==> config.mk <==
export PLATFORM = asap7
export DESIGN_NAME = avmm_sdram_arbiter
export DESIGN_NICKNAME = d
export VERILOG_FILES = /design/src/rtl/avmm_arb_pkg.sv /design/src/rtl/avmm_arb_id_fifo.sv /design/src/rtl/avmm_sdram_arbiter.sv
export SDC_FILE = /design/constraint.sdc
export NUM_CORES = 1
export LEC_CHECK = 0
export ABC_AREA = 1
export BUFFER_PORTS_ARGS = -buffer_cell BUFx2_ASAP7_75t_R
export CAP_MARGIN = 5
export CORE_MARGIN = 2
export CORE_UTILIZATION = 41
export CORNER = BC
export DETAILED_ROUTE_END_ITERATION = 8
export GPL_TIMING_DRIVEN = 0
export PLACE_DENSITY = 0.93
export SKIP_CTS_REPAIR_TIMING = 1
export SLEW_MARGIN = 5
export SYNTH_ARGS = -nofsm -noshare
export SYNTH_HDL_FRONTEND = slang
export SYNTH_SLANG_ARGS = --single-unit
==> constraint.sdc <==
# times in ps, capacitances in fF
create_clock -name clk_clk -period 410 [get_ports clk_clk]
set_input_delay 41 -clock clk_clk [delete_from_list [all_inputs] [get_ports clk_clk]]
set_output_delay 41 -clock clk_clk [all_outputs]
set_load 5 [all_outputs]
==> src/rtl/avmm_arb_pkg.sv <==
// Shared defaults, ID-width helper and arbiter state encoding
// for the Avalon-MM SDRAM arbiter.
package avmm_arb_pkg;

    localparam int DEF_ADDR_W = 32;
    localparam int DEF_DATA_W = 32;
    localparam int DEF_BE_W   = 4;
    localparam int CNT_W      = 16;

    typedef enum logic {
        IDLE  = 1'b0,
        GRANT = 1'b1
    } arb_state_e;

    function automatic int id_w(input int n);
        return (n > 1) ? $clog2(n) : 1;
    endfunction

endpackage

==> src/rtl/avmm_arb_id_fifo.sv <==
// In-order FIFO of master IDs for outstanding reads.
// Pointers carry one extra wrap bit to tell full from empty.
module avmm_arb_id_fifo #(
    parameter int DEPTH = 8,
    parameter int WIDTH = 1
) (
    input  logic             clk,
    input  logic             rst,
    input  logic             push,
    input  logic [WIDTH-1:0] din,
    input  logic             pop,
    output logic             full,
    output logic             empty,
    output logic [WIDTH-1:0] head
);

    localparam int PW = $clog2(DEPTH);

    logic [WIDTH-1:0] mem [DEPTH];
    logic [PW:0]      wp;
    logic [PW:0]      rp;

    assign empty = (wp == rp);
    assign full  = (wp[PW] != rp[PW]) && (wp[PW-1:0] == rp[PW-1:0]);
    assign head  = mem[rp[PW-1:0]];

    always_ff @(posedge clk or posedge rst) begin
        if (rst) begin
            wp <= '0;
            rp <= '0;
        end else begin
            if (push && !full)
                wp <= wp + 1'b1;
            if (pop && !empty)
                rp <= rp + 1'b1;
        end
    end

    always_ff @(posedge clk) begin
        if (push && !full)
            mem[wp[PW-1:0]] <= din;
    end

endmodule

==> src/rtl/avmm_sdram_arbiter.sv <==
// Round-robin Avalon-MM arbiter in front of one SDRAM slave.
// Define AVMM_ARB_PERF_CNT_EN to build the per-master transfer counters.
module avmm_sdram_arbiter
    import avmm_arb_pkg::*;
#(
    parameter int NUM_MASTERS = 2,
    parameter int ADDR_W      = DEF_ADDR_W,
    parameter int DATA_W      = DEF_DATA_W,
    parameter int MAX_PENDING = 8
) (
    input  logic                          clk_clk,
    input  logic                          reset_reset,
    input  logic [NUM_MASTERS*ADDR_W-1:0] m_address,
    input  logic [NUM_MASTERS-1:0]        m_read,
    input  logic [NUM_MASTERS-1:0]        m_write,
    input  logic [NUM_MASTERS*DATA_W-1:0] m_writedata,
    input  logic [NUM_MASTERS*DATA_W/8-1:0] m_byteenable,
    output logic [NUM_MASTERS-1:0]        m_waitrequest,
    output logic [DATA_W-1:0]             m_readdata,
    output logic [NUM_MASTERS-1:0]        m_readdatavalid,
    output logic [ADDR_W-1:0]             s_address,
    output logic                          s_read,
    output logic                          s_write,
    output logic [DATA_W-1:0]             s_writedata,
    output logic [DATA_W/8-1:0]           s_byteenable,
    input  logic [DATA_W-1:0]             s_readdata,
    input  logic                          s_waitrequest,
    input  logic                          s_readdatavalid,
    output logic                          err_unexpected_rdv,
    output logic [NUM_MASTERS*CNT_W-1:0]  perf_xfer_cnt
);

    localparam int BE_W = DATA_W / 8;
    localparam int ID_W = id_w(NUM_MASTERS);
    localparam logic [ID_W-1:0] LAST_ID = ID_W'(NUM_MASTERS - 1);

    // First requester strictly after base, wrapping; base itself comes last.
    function automatic logic [ID_W-1:0] rr_pick(
        input logic [NUM_MASTERS-1:0] r,
        input logic [ID_W-1:0]        base
    );
        logic [ID_W-1:0] w;
        int              idx;
        w = base;
        for (int k = NUM_MASTERS; k >= 1; k--) begin
            idx = (int'(base) + k) % NUM_MASTERS;
            if (r[idx])
                w = ID_W'(idx);
        end
        return w;
    endfunction

    arb_state_e       state_q, state_d;
    logic [ID_W-1:0]  grant_id_q, grant_id_d;
    logic [ID_W-1:0]  last_id_q, last_id_d;

    logic [NUM_MASTERS-1:0] req;
    logic [NUM_MASTERS-1:0] others;
    logic                   gv;
    logic                   rd_g;
    logic                   wr_g;
    logic                   blocked;
    logic                   accept;
    logic                   fifo_full;
    logic                   fifo_empty;
    logic [ID_W-1:0]        head_id;

    assign req    = m_read | m_write;
    assign others = req & ~(NUM_MASTERS'(1) << grant_id_q);
    assign gv     = (state_q == GRANT);
    assign rd_g   = m_read[grant_id_q];
    assign wr_g   = m_write[grant_id_q];

    // A read with no free ID slot stalls; writes never do.
    assign blocked = gv & rd_g & fifo_full;
    assign s_read  = gv & rd_g & ~fifo_full;
    assign s_write = gv & wr_g & ~rd_g;
    assign accept  = (s_read | s_write) & ~s_waitrequest;

    assign s_address    = m_address[int'(grant_id_q)*ADDR_W +: ADDR_W];
    assign s_writedata  = m_writedata[int'(grant_id_q)*DATA_W +: DATA_W];
    assign s_byteenable = m_byteenable[int'(grant_id_q)*BE_W +: BE_W];

    always_comb begin
        m_waitrequest = '1;
        if (gv)
            m_waitrequest[grant_id_q] = blocked | s_waitrequest;
    end

    always_comb begin
        m_readdatavalid = '0;
        if (s_readdatavalid && !fifo_empty)
            m_readdatavalid[head_id] = 1'b1;
    end

    assign m_readdata = reset_reset ? '0 : s_readdata;

    always_comb begin
        state_d    = state_q;
        grant_id_d = grant_id_q;
        last_id_d  = last_id_q;
        unique case (state_q)
            IDLE: begin
                if (|req) begin
                    state_d    = GRANT;
                    grant_id_d = rr_pick(req, last_id_q);
                end
            end
            GRANT: begin
                if (accept) begin
                    last_id_d = grant_id_q;
                    if (|req)
                        grant_id_d = rr_pick(req, grant_id_q);
                    else
                        state_d = IDLE;
                end else if (!req[grant_id_q] || (blocked && |others)) begin
                    // Grantee left, or is stuck on a full FIFO while others wait.
                    if (|others)
                        grant_id_d = rr_pick(others, grant_id_q);
                    else
                        state_d = IDLE;
                end
            end
            default: state_d = IDLE;
        endcase
    end

    always_ff @(posedge clk_clk or posedge reset_reset) begin
        if (reset_reset) begin
            state_q    <= IDLE;
            grant_id_q <= '0;
            last_id_q  <= LAST_ID;
        end else begin
            state_q    <= state_d;
            grant_id_q <= grant_id_d;
            last_id_q  <= last_id_d;
        end
    end

    avmm_arb_id_fifo #(
        .DEPTH (MAX_PENDING),
        .WIDTH (ID_W)
    ) u_id_fifo (
        .clk   (clk_clk),
        .rst   (reset_reset),
        .push  (accept & s_read),
        .din   (grant_id_q),
        .pop   (s_readdatavalid),
        .full  (fifo_full),
        .empty (fifo_empty),
        .head  (head_id)
    );

    always_ff @(posedge clk_clk or posedge reset_reset) begin
        if (reset_reset)
            err_unexpected_rdv <= 1'b0;
        else if (s_readdatavalid && fifo_empty)
            err_unexpected_rdv <= 1'b1;
    end

`ifdef AVMM_ARB_PERF_CNT_EN
    logic [NUM_MASTERS-1:0][CNT_W-1:0] cnt_q;

    always_ff @(posedge clk_clk or posedge reset_reset) begin
        if (reset_reset)
            cnt_q <= '0;
        else if (accept && cnt_q[grant_id_q] != '1)
            cnt_q[grant_id_q] <= cnt_q[grant_id_q] + 1'b1;
    end

    assign perf_xfer_cnt = cnt_q;
`else
    assign perf_xfer_cnt = '0;
`endif

endmodule

Word-level counts from Yosys, hierarchy flattened
Memories as Yosys holds them, arrays and structs flattened.
Cells that the tools add are included.
{ "op_classes": {"n_mux": 50, "order_cmp": 8, "reduce_logical": 15, "n_addsub": 6, "n_eq_ne": 9, "n_shift": 4, "n_bitwise": 22} }
{ "ops": {"columns": ["op", "count"], "rows": [
  ["64-bit by 7-bit indexed part select with 32-bit output", 2],
  ["1-bit 2-to-1 mux", 43],
  ["32-bit 2-to-1 mux", 1],
  ["2-bit by 3-bit less-than comparator with 1-bit output (second input constant)", 4],
  ["4-bit by 1-bit adder with 4-bit output (second input constant)", 2],
  ["8-bit by 4-bit indexed part select with 4-bit output", 1],
  ["1-bit AND", 7],
  ["1-bit logical AND", 7],
  ["3-bit by 1-bit != test with 1-bit output (second input constant)", 2],
  ["6-bit AND reduction", 1],
  ["1-bit adder (second input constant)", 4],
  ["1-bit AND (first input constant)", 4],
  ["4-bit equality test", 1],
  ["1-bit by 2-bit less-than comparator with 1-bit output (second input constant)", 2],
  ["2-bit 2-to-1 mux", 2],
  ["4-bit by 1-bit != test with 1-bit output (second input constant)", 1],
  ["4-bit by 2-bit != test with 1-bit output (second input constant)", 1],
  ["1-bit NOT", 4],
  ["2-bit NOT", 2],
  ["2-bit bitwise OR", 2],
  ["1-bit one-hot mux with 2 select lines", 2],
  ["2-bit OR reduction", 2],
  ["3-bit equality test", 1],
  ["1-bit zero test", 3],
  ["10 further kinds", 13]
]} }
{ "word_totals": {"output_inout_bits": 139, "in_bits": 176, "mem_bits_rw": 8, "register_bits": 12, "n_memories": 1} }
{ "mem_list": {"columns": ["memory", "words", "word_bits", "read_ports", "rd_ports_with_merged_regs", "wr", "line_no", "rtl"], "rows": [
  ["u_id_fifo.mem", 8, 1, 1, 0, 1, "avmm_arb_id_fifo.sv:19", "logic [WIDTH-1:0] mem [DEPTH];"]
]} }

Logic depth before layout (Yosys ltp)
Gate-level depths: netlist of run 1.
{ "logic_depth": {"ltp_word": 12, "depth_mapped": 10} }

By module
A second synthesis of run 1 with hierarchy kept.
{ "unflattened": {"hier_cells": 418, "area_unflattened_um2": 42.486} }
{ "by_module_without_submodules": {"columns": ["mod", "area_per_inst_um2", "cells_per_inst", "n_inst"], "rows": [
  ["avmm_sdram_arbiter", 25.705, 286, 1],
  ["avmm_arb_id_fifo", 16.782, 132, 1]
]} }

Worst setup path after synthesis of run 1
No wires, ideal clock.
{ "synth_timing": {"path_kind": "flip-flop to flip-flop", "start": "reg u_id_fifo.rp[1]", "end": "mem u_id_fifo.mem[1]", "path_slack_ps": 199.1, "n_path_buf": 0, "arrival_ps": 202.0, "path_stages_with_launch": 9, "synth_period_minus_slack_ps": 210.9, "cell_sequence": "DFFASRHQNx1 XNOR2x1 NAND2x1 NOR2x1 AOI21x1 NAND2x2 NOR2x2 AND3x1 NOR2x1"} }
{ "synth_via": {"elab_chain_len": 10} }
{ "synth_rtl": {"columns": ["element", "line_no", "rtl"], "rows": [
  ["start: declaration", "avmm_arb_id_fifo.sv:21", "logic [PW:0] rp;"],
  ["start signal: assignment", "avmm_arb_id_fifo.sv:35", "rp <= rp + 1'b1;"],
  ["3-bit equality test *", "avmm_arb_id_fifo.sv:24", "assign full = (wp[PW] != rp[PW]) && (wp[PW-1:0] == rp[PW-1:0]);"],
  ["1-bit logical AND *", "avmm_arb_id_fifo.sv:24", null],
  ["1-bit NOT *", "avmm_sdram_arbiter.sv:76", "assign s_read = gv & rd_g & ~fifo_full;"],
  ["1-bit AND *", "avmm_sdram_arbiter.sv:76", null],
  ["via s_read", "avmm_sdram_arbiter.sv:22", "output logic s_read,"],
  ["1-bit bitwise OR", "avmm_sdram_arbiter.sv:78", "assign accept = (s_read | s_write) & ~s_waitrequest;"],
  ["1-bit AND", "avmm_sdram_arbiter.sv:78", null],
  ["1-bit AND *", "avmm_sdram_arbiter.sv:146", ".push (accept & s_read),"],
  ["1-bit logical AND *", "avmm_arb_id_fifo.sv:40", "if (push && !full)"],
  ["1-bit 2-to-1 mux *", "avmm_arb_id_fifo.sv:40", null],
  ["1-bit 2-to-1 mux (not written as such) *", "avmm_arb_id_fifo.sv:41", "mem[wp[PW-1:0]] <= din;"],
  ["end: declaration", "avmm_arb_id_fifo.sv:19", null]
]} }
The timed path passes the listed nets; every way through them passes the cells marked *.

Final worst setup path of run 1
{ "layout_timing": {"start": "reg u_id_fifo.rp[0]", "end": "out m_readdatavalid[0]"} }
{ "layout_via": {"elab_chain_len": 6} }
{ "layout_rtl": {"columns": ["element", "line_no", "rtl"], "rows": [
  ["memory 8 x 1 bit", null, null],
  ["1-bit by 2-bit less-than comparator with 1-bit output (not written as such) / 1-bit greater-or-equal comparator (equally long branches)", "avmm_sdram_arbiter.sv:93", "m_readdatavalid[head_id] = 1'b1;"],
  ["1-bit logical AND (not written as such)", "avmm_sdram_arbiter.sv:93", null],
  ["1-bit 2-to-1 mux (not written as such)", "avmm_sdram_arbiter.sv:93", null],
  ["1-bit demux with 1-bit select", "avmm_sdram_arbiter.sv:93", null],
  ["2-bit 2-to-1 mux *", "avmm_sdram_arbiter.sv:92", "if (s_readdatavalid && !fifo_empty)"],
  ["end: declaration", "avmm_sdram_arbiter.sv:20", "output logic [NUM_MASTERS-1:0] m_readdatavalid,"]
]} }
Mark *: on every way between the ends. The rest lies on a longest branch, timed or not.

==> results.yml, run 1 <==
power:
  power_density_nw_per_um2: 19800
  pwr-share-comb_pct: 83.4
  cellInternalPower_uw: 598
  power_leakage_uw: 0.0391
  max-vdd-ir-drop_v: 0.00582
  seq_power_share_pct: 13.8
  switchingPower_uw: 634
  sw_frac_of_total_pct: 51.4
  p_clk_share_pct: 2.9
clock_network:
  cts_tree: "done"
  insertion_delay_ps: 34
  root_buffer: "BUFx2"
  clock_sinks: 20
  clk_pin_slew_worst_paths_ps: 25
  cts_made_buffers: 3
  cts_buffer_depth: 2
  ctsHtreeMaxLevel: 1
timing:
  skew_ps: 3.46
  slew_viol_final: 0
  fmax_mhz: 3770
  worst_pin_slew_ps: 58.6
  finalSetupViolCount: 0
  slew_headroom_pct: 81.7
  min_period_ps: 265
  timing.final.ws_setup_ps: 145
  finalCritPeriodShare_pct: 64.6
  grt_setup_unrepaired: "false"
  hold_violations: 0
  setup_tns_ps: 0
cells_and_area:
  synthToLayoutAreaGrowth_pct: 65.5
  n_antenna_cell: 0
  drive_gt1_share_pct: 67.1
  nets: 874
  finish.utilization_pct: 71.5
global_routing:
  grt_max_degree: 22
  grt_pass1_vias: 4194
  grt-ovfl-total: 0
  track_usage_pct: 11.4
  grt_pass1_wl_um: 2580
yosys:
  synthFlopType: "DFFASRHQNx1"
  netlist_area_um2: 37.7
  yosysUniqueCellTypes: 27
  synth-seq-cells: 20
  async_flop_share_pct: 60.0
  yosysWarnings: 1
  avgSynthCellArea_um2: 0.102
  syn_inst: 369
  ys_seq_area_share_pct: 18.3
worst_setup_path:
  critical_path_class: "flop to primary output"
  worstPathArrival_ps: 224
  startpoint_type: "flop"
  critPathMaxFanout: 6
  end_kind: "primary output"
  required_ps: 369
floorplan:
  die_x_um: 13.6
  placementRows: 34
  die_h_um: 13.6
  core-area_um2: 87.2
  ios: 315
  initial_core_util_pct: 43.2
  die_area_um2: 185
flow_run:
  cap_viol_max_count: 0
route:
  wl_m2_um: 511
  viasPerCell: 5.95
  wire_per_inst_um: 2.47
  drt_iter0_markers: 42
  wl_m3_um: 763
  wl_um: 1890
  ant_nets: 0
  drc: 0
  vias: 4550
  route.m4.wl_um: 339
  dr.pass1.iters: 3
placement:
  gp_congestion: 0.556
  dp_slack_ps: 187
  portBuffers: 282
  place_hpwl_um: 1760
hold_path:
  hp-class: "input pin to flop"
status:
  outcome: "finished clean"
[critical path: stages (launching register included)]
cell	delay [ps]
DFFASRHQNx1	58
INVx1	26
AO21x1	22
AO21x1	16
AO21x1	19
OA211x2	27
BUFx2	20
[sequential cells by signal, indices dropped and copies added, names as in the netlist]
signal and cells:
grant_id_q 1, u_id_fifo.mem 8, last_id_q 1, gv 1
u_id_fifo.wp 4, u_id_fifo.rp 4, err_unexpected_rdv 1
[cell type report]
| cell class | count | area (um^2) |
|---|---|---|
| multi-input combinational | 271 | 25.6 |
| clock buffer | 4 | 0.292 |
| inverter | 23 | 1.05 |
| fill | 501 | 24.9 |
| sequential | 20 | 6.88 |
| tie | 44 | 1.92 |
| buffer | 53 | 4.02 |
| tap | 68 | 1.98 |
| timing repair buffer | 282 | 20.6 |
[power groups by stage]
stage	Sequential, uW	Clock (uW)	Combinational (uW)
2_1_floorplan	167	0	788
3_3_place_gp	171	0	1020
3_5_place_dp	172	0	1030
4_1_cts	169	35.7	1030
5_1_grt	172	37.5	1070
6_report	170	35.1	1030
[stage by stage]
| step | hold slack (ps) | instance area [um^2] | total power (uW) | std cells |
|---|---|---|---|---|
| CTS | 16.4 | 62.3 | 1240 | 765 |
| global route | 14.7 | 62.3 | 1270 | 765 |
| floorplan | 41.6 | 39.5 | 955 | 411 |
| finish | 17.0 | 62.3 | 1230 | 765 |
| global placement | 42.3 | 62.1 | 1190 | 761 |
| detailed placement | 43.7 | 62.1 | 1200 | 761 |
[Yosys cell counts (all sizes together), types with 2 or more instances]
library cell / n / area [um^2]
NAND3: 3 / 0.481
AND2: 106 / 9.27
AOI21: 3 / 0.350
XNOR2: 4 / 0.656
OR4: 2 / 0.204
AO21: 88 / 7.70
OA21: 6 / 0.612
DFFASRHQN: 12 / 4.55
OAI21: 12 / 1.40
AND3: 2 / 0.175
BUF: 53 / 4.02
NOR2: 16 / 1.52
NAND2: 20 / 1.92
XOR2: 7 / 1.14
DFFHQN: 8 / 2.33
INV: 23 / 1.05
[worst paths after layout]
path / start / to / slack, ps / cells past startpoint
setup / recovery: u_id_fifo.rp[0] / m_readdatavalid[0] / 145 / 6
max in group asynchronous: reset_reset / last_id_q / 337 / 3
hold / removal: s_readdatavalid / err_unexpected_rdv / 17 / 2
setup reg to reg: u_id_fifo.wp[2] / u_id_fifo.rp[3] / 196 / 8
min in group asynchronous: reset_reset / gv / 38 / 3
hold reg to reg: u_id_fifo.wp[3] / u_id_fifo.wp[3] / 44 / 1
[kinds of logic after synthesis]
family	share of synthesized area [%]
buffers and inverters	13.5
AOI/OAI and AO/OA	27.0
other	0.232
xor gates and xnor gates	4.76
DFF	18.3
and+or+nand+nor	36.3
[cell usage in the layout (no fill, tap or decap)]
| master | count |
|---|---|
| XNOR2x2 | 3 |
| OA21x2 | 6 |
| OAI21x1 | 12 |
| NAND2x2 | 3 |
| AOI21x1 | 3 |
| NOR2x1 | 14 |
| OA211x2 | 1 |
| XNOR2x1 | 1 |
| DFFHQNx1 | 8 |
| AO21x1 | 88 |
| NAND3x1 | 3 |
| INVx4 | 1 |
| OR4x1 | 2 |
| AND3x1 | 2 |
| DFFASRHQNx1 | 12 |
| BUFx3 | 1 |
| TIEHIx1 | 12 |
| XOR2x1 | 1 |
| TIELOx1 | 32 |
| AND2x2 | 106 |
| OR2x2 | 1 |
| NAND2x1 | 17 |
| NOR2x2 | 2 |
| BUFx6f | 2 |
| XOR2x2 | 6 |
| BUFx2 | 336 |
| INVx1 | 22 |
[layer usage]
metal | global-route usage (%) | part of all wire, % | up-vias
M1 | - | - | 1757
M7 | 0 | 0 | -
M4 | 7.15 | 18 | 209
M6 | 0 | 0 | 0
M2 | 19.9 | 27 | 2096
M5 | 7.99 | 15 | 0
M3 | 21.5 | 40 | 488
Power figures use the tool's default switching activity.
==> run 2, diff against run 1 <==
CORE_UTILIZATION = 34   (was 41)
PLACE_DENSITY = 0.83   (was 0.93)
clock period = 240 ps   (was 410 ps; I/O delays follow)
==> run 2 against run 1 <==
- the run now ends with setup timing unresolved
- non-clock buffer count up 7
- register-to-register slack lost 180 ps
- total power up 75%
- flip-flop and latch count did not move
- clock skew up 0.19 ps
- critical path type unchanged
- critical endpoint unchanged
- largest cell class unchanged
==> results.yml, run 2 (same netlist as run 1, synthesis figures left out) <==
cells_and_area:
  drive_gt1_share_pct: 67.6
  largest_reg_flops: 8
  mostFrequentLayoutCells: "BUFx2, AND2x2, AO21x1"
  final_common_cell: "BUFx2"
  finish.utilization_pct: 59.3
  nets: 881
  nFillCells: 580
  n_antenna_cell: 0
  regArea_um2: 6.88
  synthToLayoutAreaGrowth_pct: 68.2
  finalNonFillerCells: 780
  multi_input_area_um2: 25.6
route:
  wl_um: 1870
  ant_nets: 0
  viasPerCell: 5.78
  vias: 4512
  drc: 0
  wire_per_inst_um: 2.40
  drt_iter0_markers: 61
  wl_m3_um: 756
  dr.pass1.iters: 2
  wl_m2_um: 537
  route.m4.wl_um: 315
status:
  outcome: "finished, violations left"
  violations: "setup timing"
floorplan:
  die_x_um: 14.5
  ios: 315
  die_h_um: 14.5
  initial_core_util_pct: 35.2
  placementRows: 38
  core-area_um2: 107
  die_area_um2: 211
worst_setup_path:
  cp_cell_sequence: "XNOR2x2, NAND3x1, NOR2x1, NOR2x1, OA211x2, BUFx6f"
  cp_slowest_cell: "DFFASRHQNx1"
  critical_path_class: "flop to primary output"
  end_kind: "primary output"
  crit_start: "u_id_fifo.rp[0]"
  required_ps: 216
  startpoint_type: "flop"
  worstPathArrival_ps: 218
  max_stage_delay_ps: 62
  reg2reg_from: "u_id_fifo.rp[0]"
  crit_path_frequent_cell: "NOR2x1"
  critPathMaxFanout: 6
power:
  sw_frac_of_total_pct: 50.9
  seq_power_share_pct: 13.2
  cellInternalPower_uw: 1060
  pwr-share-comb_pct: 84.0
  p_total_uw: 2150
  max-vdd-ir-drop_v: 0.0130
  power_leakage_uw: 0.0399
  switchingPower_uw: 1100
  p_clk_share_pct: 2.9
  power_density_nw_per_um2: 34000
global_routing:
  track_usage_pct: 9.96
  grt_pass1_wl_um: 2640
  grt-ovfl-total: 0
  grt_pass1_vias: 4268
  grt_max_degree: 22
clock_network:
  clk_pin_slew_worst_paths_ps: 28
  ctsHtreeMaxLevel: 1
  cts_tree: "done"
  root_buffer: "BUFx2"
  insertion_delay_ps: 36
  cts_buffer_depth: 2
  clock_sinks: 20
  cts_made_buffers: 3
timing:
  hold_violations: 0
  timing.final.ws_setup_ps: -1.69
  slew_viol_final: 0
  min_period_ps: 242
  slew_headroom_pct: 80.1
  skew_ps: 3.65
  fmax_mhz: 4140
  setup_tns_ps: -1.69
  finalSetupViolCount: 1
  grt_setup_unrepaired: "true"
  finalCritPeriodShare_pct: 101
  worst_pin_slew_ps: 63.7
flow_run:
  cap_viol_max_count: 0
hold_path:
  hold_start: "s_readdatavalid"
  hp-class: "input pin to flop"
placement:
  portBuffers: 282
  gp_congestion: 0.562
  placed_cells: 769
  place_hpwl_um: 1720
[run 2: changes by cell type in the layout (fill, tap and decap cells not counted), sizes merged]
cell / previous run / this run
INV: 23 / 24
BUF: 339 / 345
[run 2: per-stage QoR]
| stage | hold WS [ps] | area [um^2] | setup WS, ps |
|---|---|---|---|
| finish | 11.3 | 63.4 | -1.69 |
| global route | 10.3 | 63.4 | -6.43 |
| CTS | -2.39 | 62.6 | -11.3 |
| detailed placement | 39.7 | 62.3 | 26.5 |
| global placement | 39.6 | 62.3 | 28.3 |
| floorplan | 26.3 | 39.5 | 29.1 |
[run 2: power groups by stage]
| stage | sequential [uW] | clock [uW] | combinational (uW) |
|---|---|---|---|
| floorplan | 285 | 0 | 1350 |
| global placement | 293 | 0 | 1750 |
| detailed placement | 293 | 0 | 1760 |
| CTS | 288 | 62.9 | 1760 |
| global route | 287 | 65.2 | 1870 |
| finish | 283 | 61.8 | 1810 |
[run 2: critical path, delay by kind of cell (launching register included)]
kind	cells	cell delay [ps]
buffers and inverters	1	14
AOI/OAI and AO/OA	1	24
xor gates and xnor gates	1	34
DFF	1	62
and+or+nand+nor	3	47
[run 2: routing by layer]
layer | vias up | track usage (%) | share of wire, %
M7 | - | 0 | 0
M4 | 195 | 6.64 | 17
M5 | 0 | 7.04 | 14
M2 | 2107 | 17.6 | 29
M6 | 0 | 0 | 0
M1 | 1771 | - | -
M3 | 439 | 18.1 | 40
[run 2: cell type report]
cell class,instances,share of cell area [%]
Multi-Input combinational cell,271,40.4
Timing Repair Buffer,289,33.7
Sequential cell,20,10.9
Buffer,53,6.35
Tap cell,76,3.50
Tie cell,44,3.04
Inverter,23,1.68
Clock buffer,3,0.345
Clock inverter,1,0.115
[run 2: path summary, 6_finish.rpt]
path	endpoint	slack, ps	cells past startpoint
setup / recovery	m_readdatavalid[0]	-2	6
hold / removal	err_unexpected_rdv	11	3
setup reg to reg	u_id_fifo.wp[3]	16	9
hold reg to reg	u_id_fifo.mem[3]	44	2
max in group asynchronous	last_id_q	182	3
min in group asynchronous	u_id_fifo.wp[3]	19	3
==> run 3, diff against run 2 <==
GPL_ROUTABILITY_DRIVEN = 0   (was not set)
MAX_ROUTING_LAYER = M5   (was not set)
==> run 3 against run 2 <==
- first-iteration DRC count grew 23%
- the flow still finishes with violations (setup timing)
- setup slack gained 0.98 ps
- sequential power is essentially flat
- critical path type unchanged
- design area is the same
- via count grew 0.47%
- core utilization is the same
- critical endpoint unchanged
- cell count is the same
- critical path depth is the same
- clock skew shrank 1.1 ps
- clock power shrank 0.8%
- die area is the same
- flip-flop and latch count is the same
==> results.yml, run 3 (same netlist as run 1, synthesis figures left out) <==
cells_and_area:
  drive_gt1_share_pct: 67.6
  largest_reg_flops: 8
  mostFrequentLayoutCells: "BUFx2, AND2x2, AO21x1"
  fin_area_um2: 63.4
  n_antenna_cell: 0
  nets: 881
  finalNonFillerCells: 780
  final_common_cell: "BUFx2"
  nFillCells: 580
  synthToLayoutAreaGrowth_pct: 68.2
worst_setup_path:
  critical_path_class: "flop to primary output"
  worstPathArrival_ps: 217
  end_kind: "primary output"
  cp_slowest_cell: "DFFASRHQNx1"
  max_stage_delay_ps: 61
  crit_path_frequent_cell: "NOR2x1"
  cp_cell_sequence: "XNOR2x2, NAND3x1, NOR2x1, NOR2x1, OA211x2, BUFx6f"
  required_ps: 216
  critPathMaxFanout: 6
  startpoint_type: "flop"
placement:
  dp_slack_ps: 26.4
  placed_cells: 769
  dpl_cell_area_um2: 62.3
  portBuffers: 282
  place_hpwl_um: 1720
route:
  dr.pass1.iters: 3
  wl_um: 1880
  drt_iter0_markers: 75
  viasPerCell: 5.81
  drc: 0
  ant_nets: 0
  route.m4.wl_um: 297
  wire_per_inst_um: 2.41
  wl_m3_um: 771
  vias: 4533
  wl_m2_um: 557
power:
  power_leakage_uw: 0.0399
  p_total_uw: 2150
  max-vdd-ir-drop_v: 0.0130
  power_density_nw_per_um2: 33900
timing:
  finalCritPeriodShare_pct: 100
  setup_tns_ps: -0.712
  fmax_mhz: 4150
  worst_pin_slew_ps: 63.1
  slew_headroom_pct: 80.3
  skew_ps: 2.57
  grt_setup_unrepaired: "true"
  finalSetupViolCount: 1
  slew_viol_final: 0
  hold_violations: 0
  timing.final.ws_setup_ps: -0.712
  min_period_ps: 241
clock_network:
  clock_sinks: 20
  insertion_delay_ps: 35
  ctsHtreeMaxLevel: 1
  cts_buffer_depth: 2
  root_buffer: "BUFx2"
  cts_tree: "done"
  cts_made_buffers: 3
  clk_pin_slew_worst_paths_ps: 27
global_routing:
  grt_pass1_wl_um: 2620
  grt_max_degree: 22
  grt_pass1_vias: 4270
  track_usage_pct: 12.9
  grt-ovfl-total: 0
hold_path:
  hp-class: "input pin to flop"
floorplan:
  die_area_um2: 211
  initial_core_util_pct: 35.2
  ios: 315
  core-area_um2: 107
  die_h_um: 14.5
  die_x_um: 14.5
  placementRows: 38
status:
  violations: "setup timing"
  outcome: "finished, violations left"
flow_run:
  cap_viol_max_count: 0
## run 3: cell counts in the layout (fill, tap and decap cells not counted)
Identical to the previous run, type by type.
## run 3: final timing paths
check,start,to,slack [ps],cells after the start
max in group asynchronous,reset_reset,last_id_q,182,3
setup / recovery,u_id_fifo.rp[0],m_readdatavalid[0],-0.7,6
setup reg to reg,u_id_fifo.rp[0],u_id_fifo.wp[3],17,9
hold reg to reg,u_id_fifo.mem[3],u_id_fifo.mem[3],44,2
hold / removal,s_readdatavalid,err_unexpected_rdv,11,3
min in group asynchronous,reset_reset,u_id_fifo.rp[3],20,3
## run 3: where the power goes
| part | switching, uW | internal (uW) | total, uW | leakage, uW |
|---|---|---|---|---|
| logic | 999 | 808 | 1810 | 0.0371 |
| registers | 54.1 | 229 | 283 | 0.00264 |
| clock network | 41.9 | 19.4 | 61.3 | 0.000179 |
| total | 1100 | 1060 | 2150 | 0.0399 |
## run 3: area by class of cell
cell class                 instances  area (um^2)  share of cell area [%]
timing repair buffer             289         21.3                    33.7
buffer                            53         4.02                    6.35
sequential                        20         6.88                    10.9
tie                               44         1.92                    3.04
clock inverter                     1       0.0729                   0.115
tap                               76         2.22                    3.50
inverter                          23         1.06                    1.68
clock buffer                       3        0.219                   0.345
multi-input combinational        271         25.6                    40.4
## run 3: metal layers
metal	vias to the layer above	GRT usage, %	part of all wire (%)
M1	1771	-	-
M2	2114	19.0	30
M3	457	18.5	41
M4	191	5.08	16
M5	0	6.60	13
M6	0	-	0
M7	-	-	0
## run 3: per-stage QoR
step                      hold slack (ps)  util (%)
after floorplan                      26.3         -
after global placement               39.6      58.2
after detailed placement             39.7      58.2
after CTS                           -2.40      58.5
after global routing                 10.2      59.3
final                                11.5      59.3
## run 3: critical path, delay by kind of cell, from the launching register on
kind / cells / cell delay [ps]
compound gates: 1 / 24
xor+xnor: 1 / 34
buf+inv: 1 / 14
flops: 1 / 61
simple gates: 3 / 47
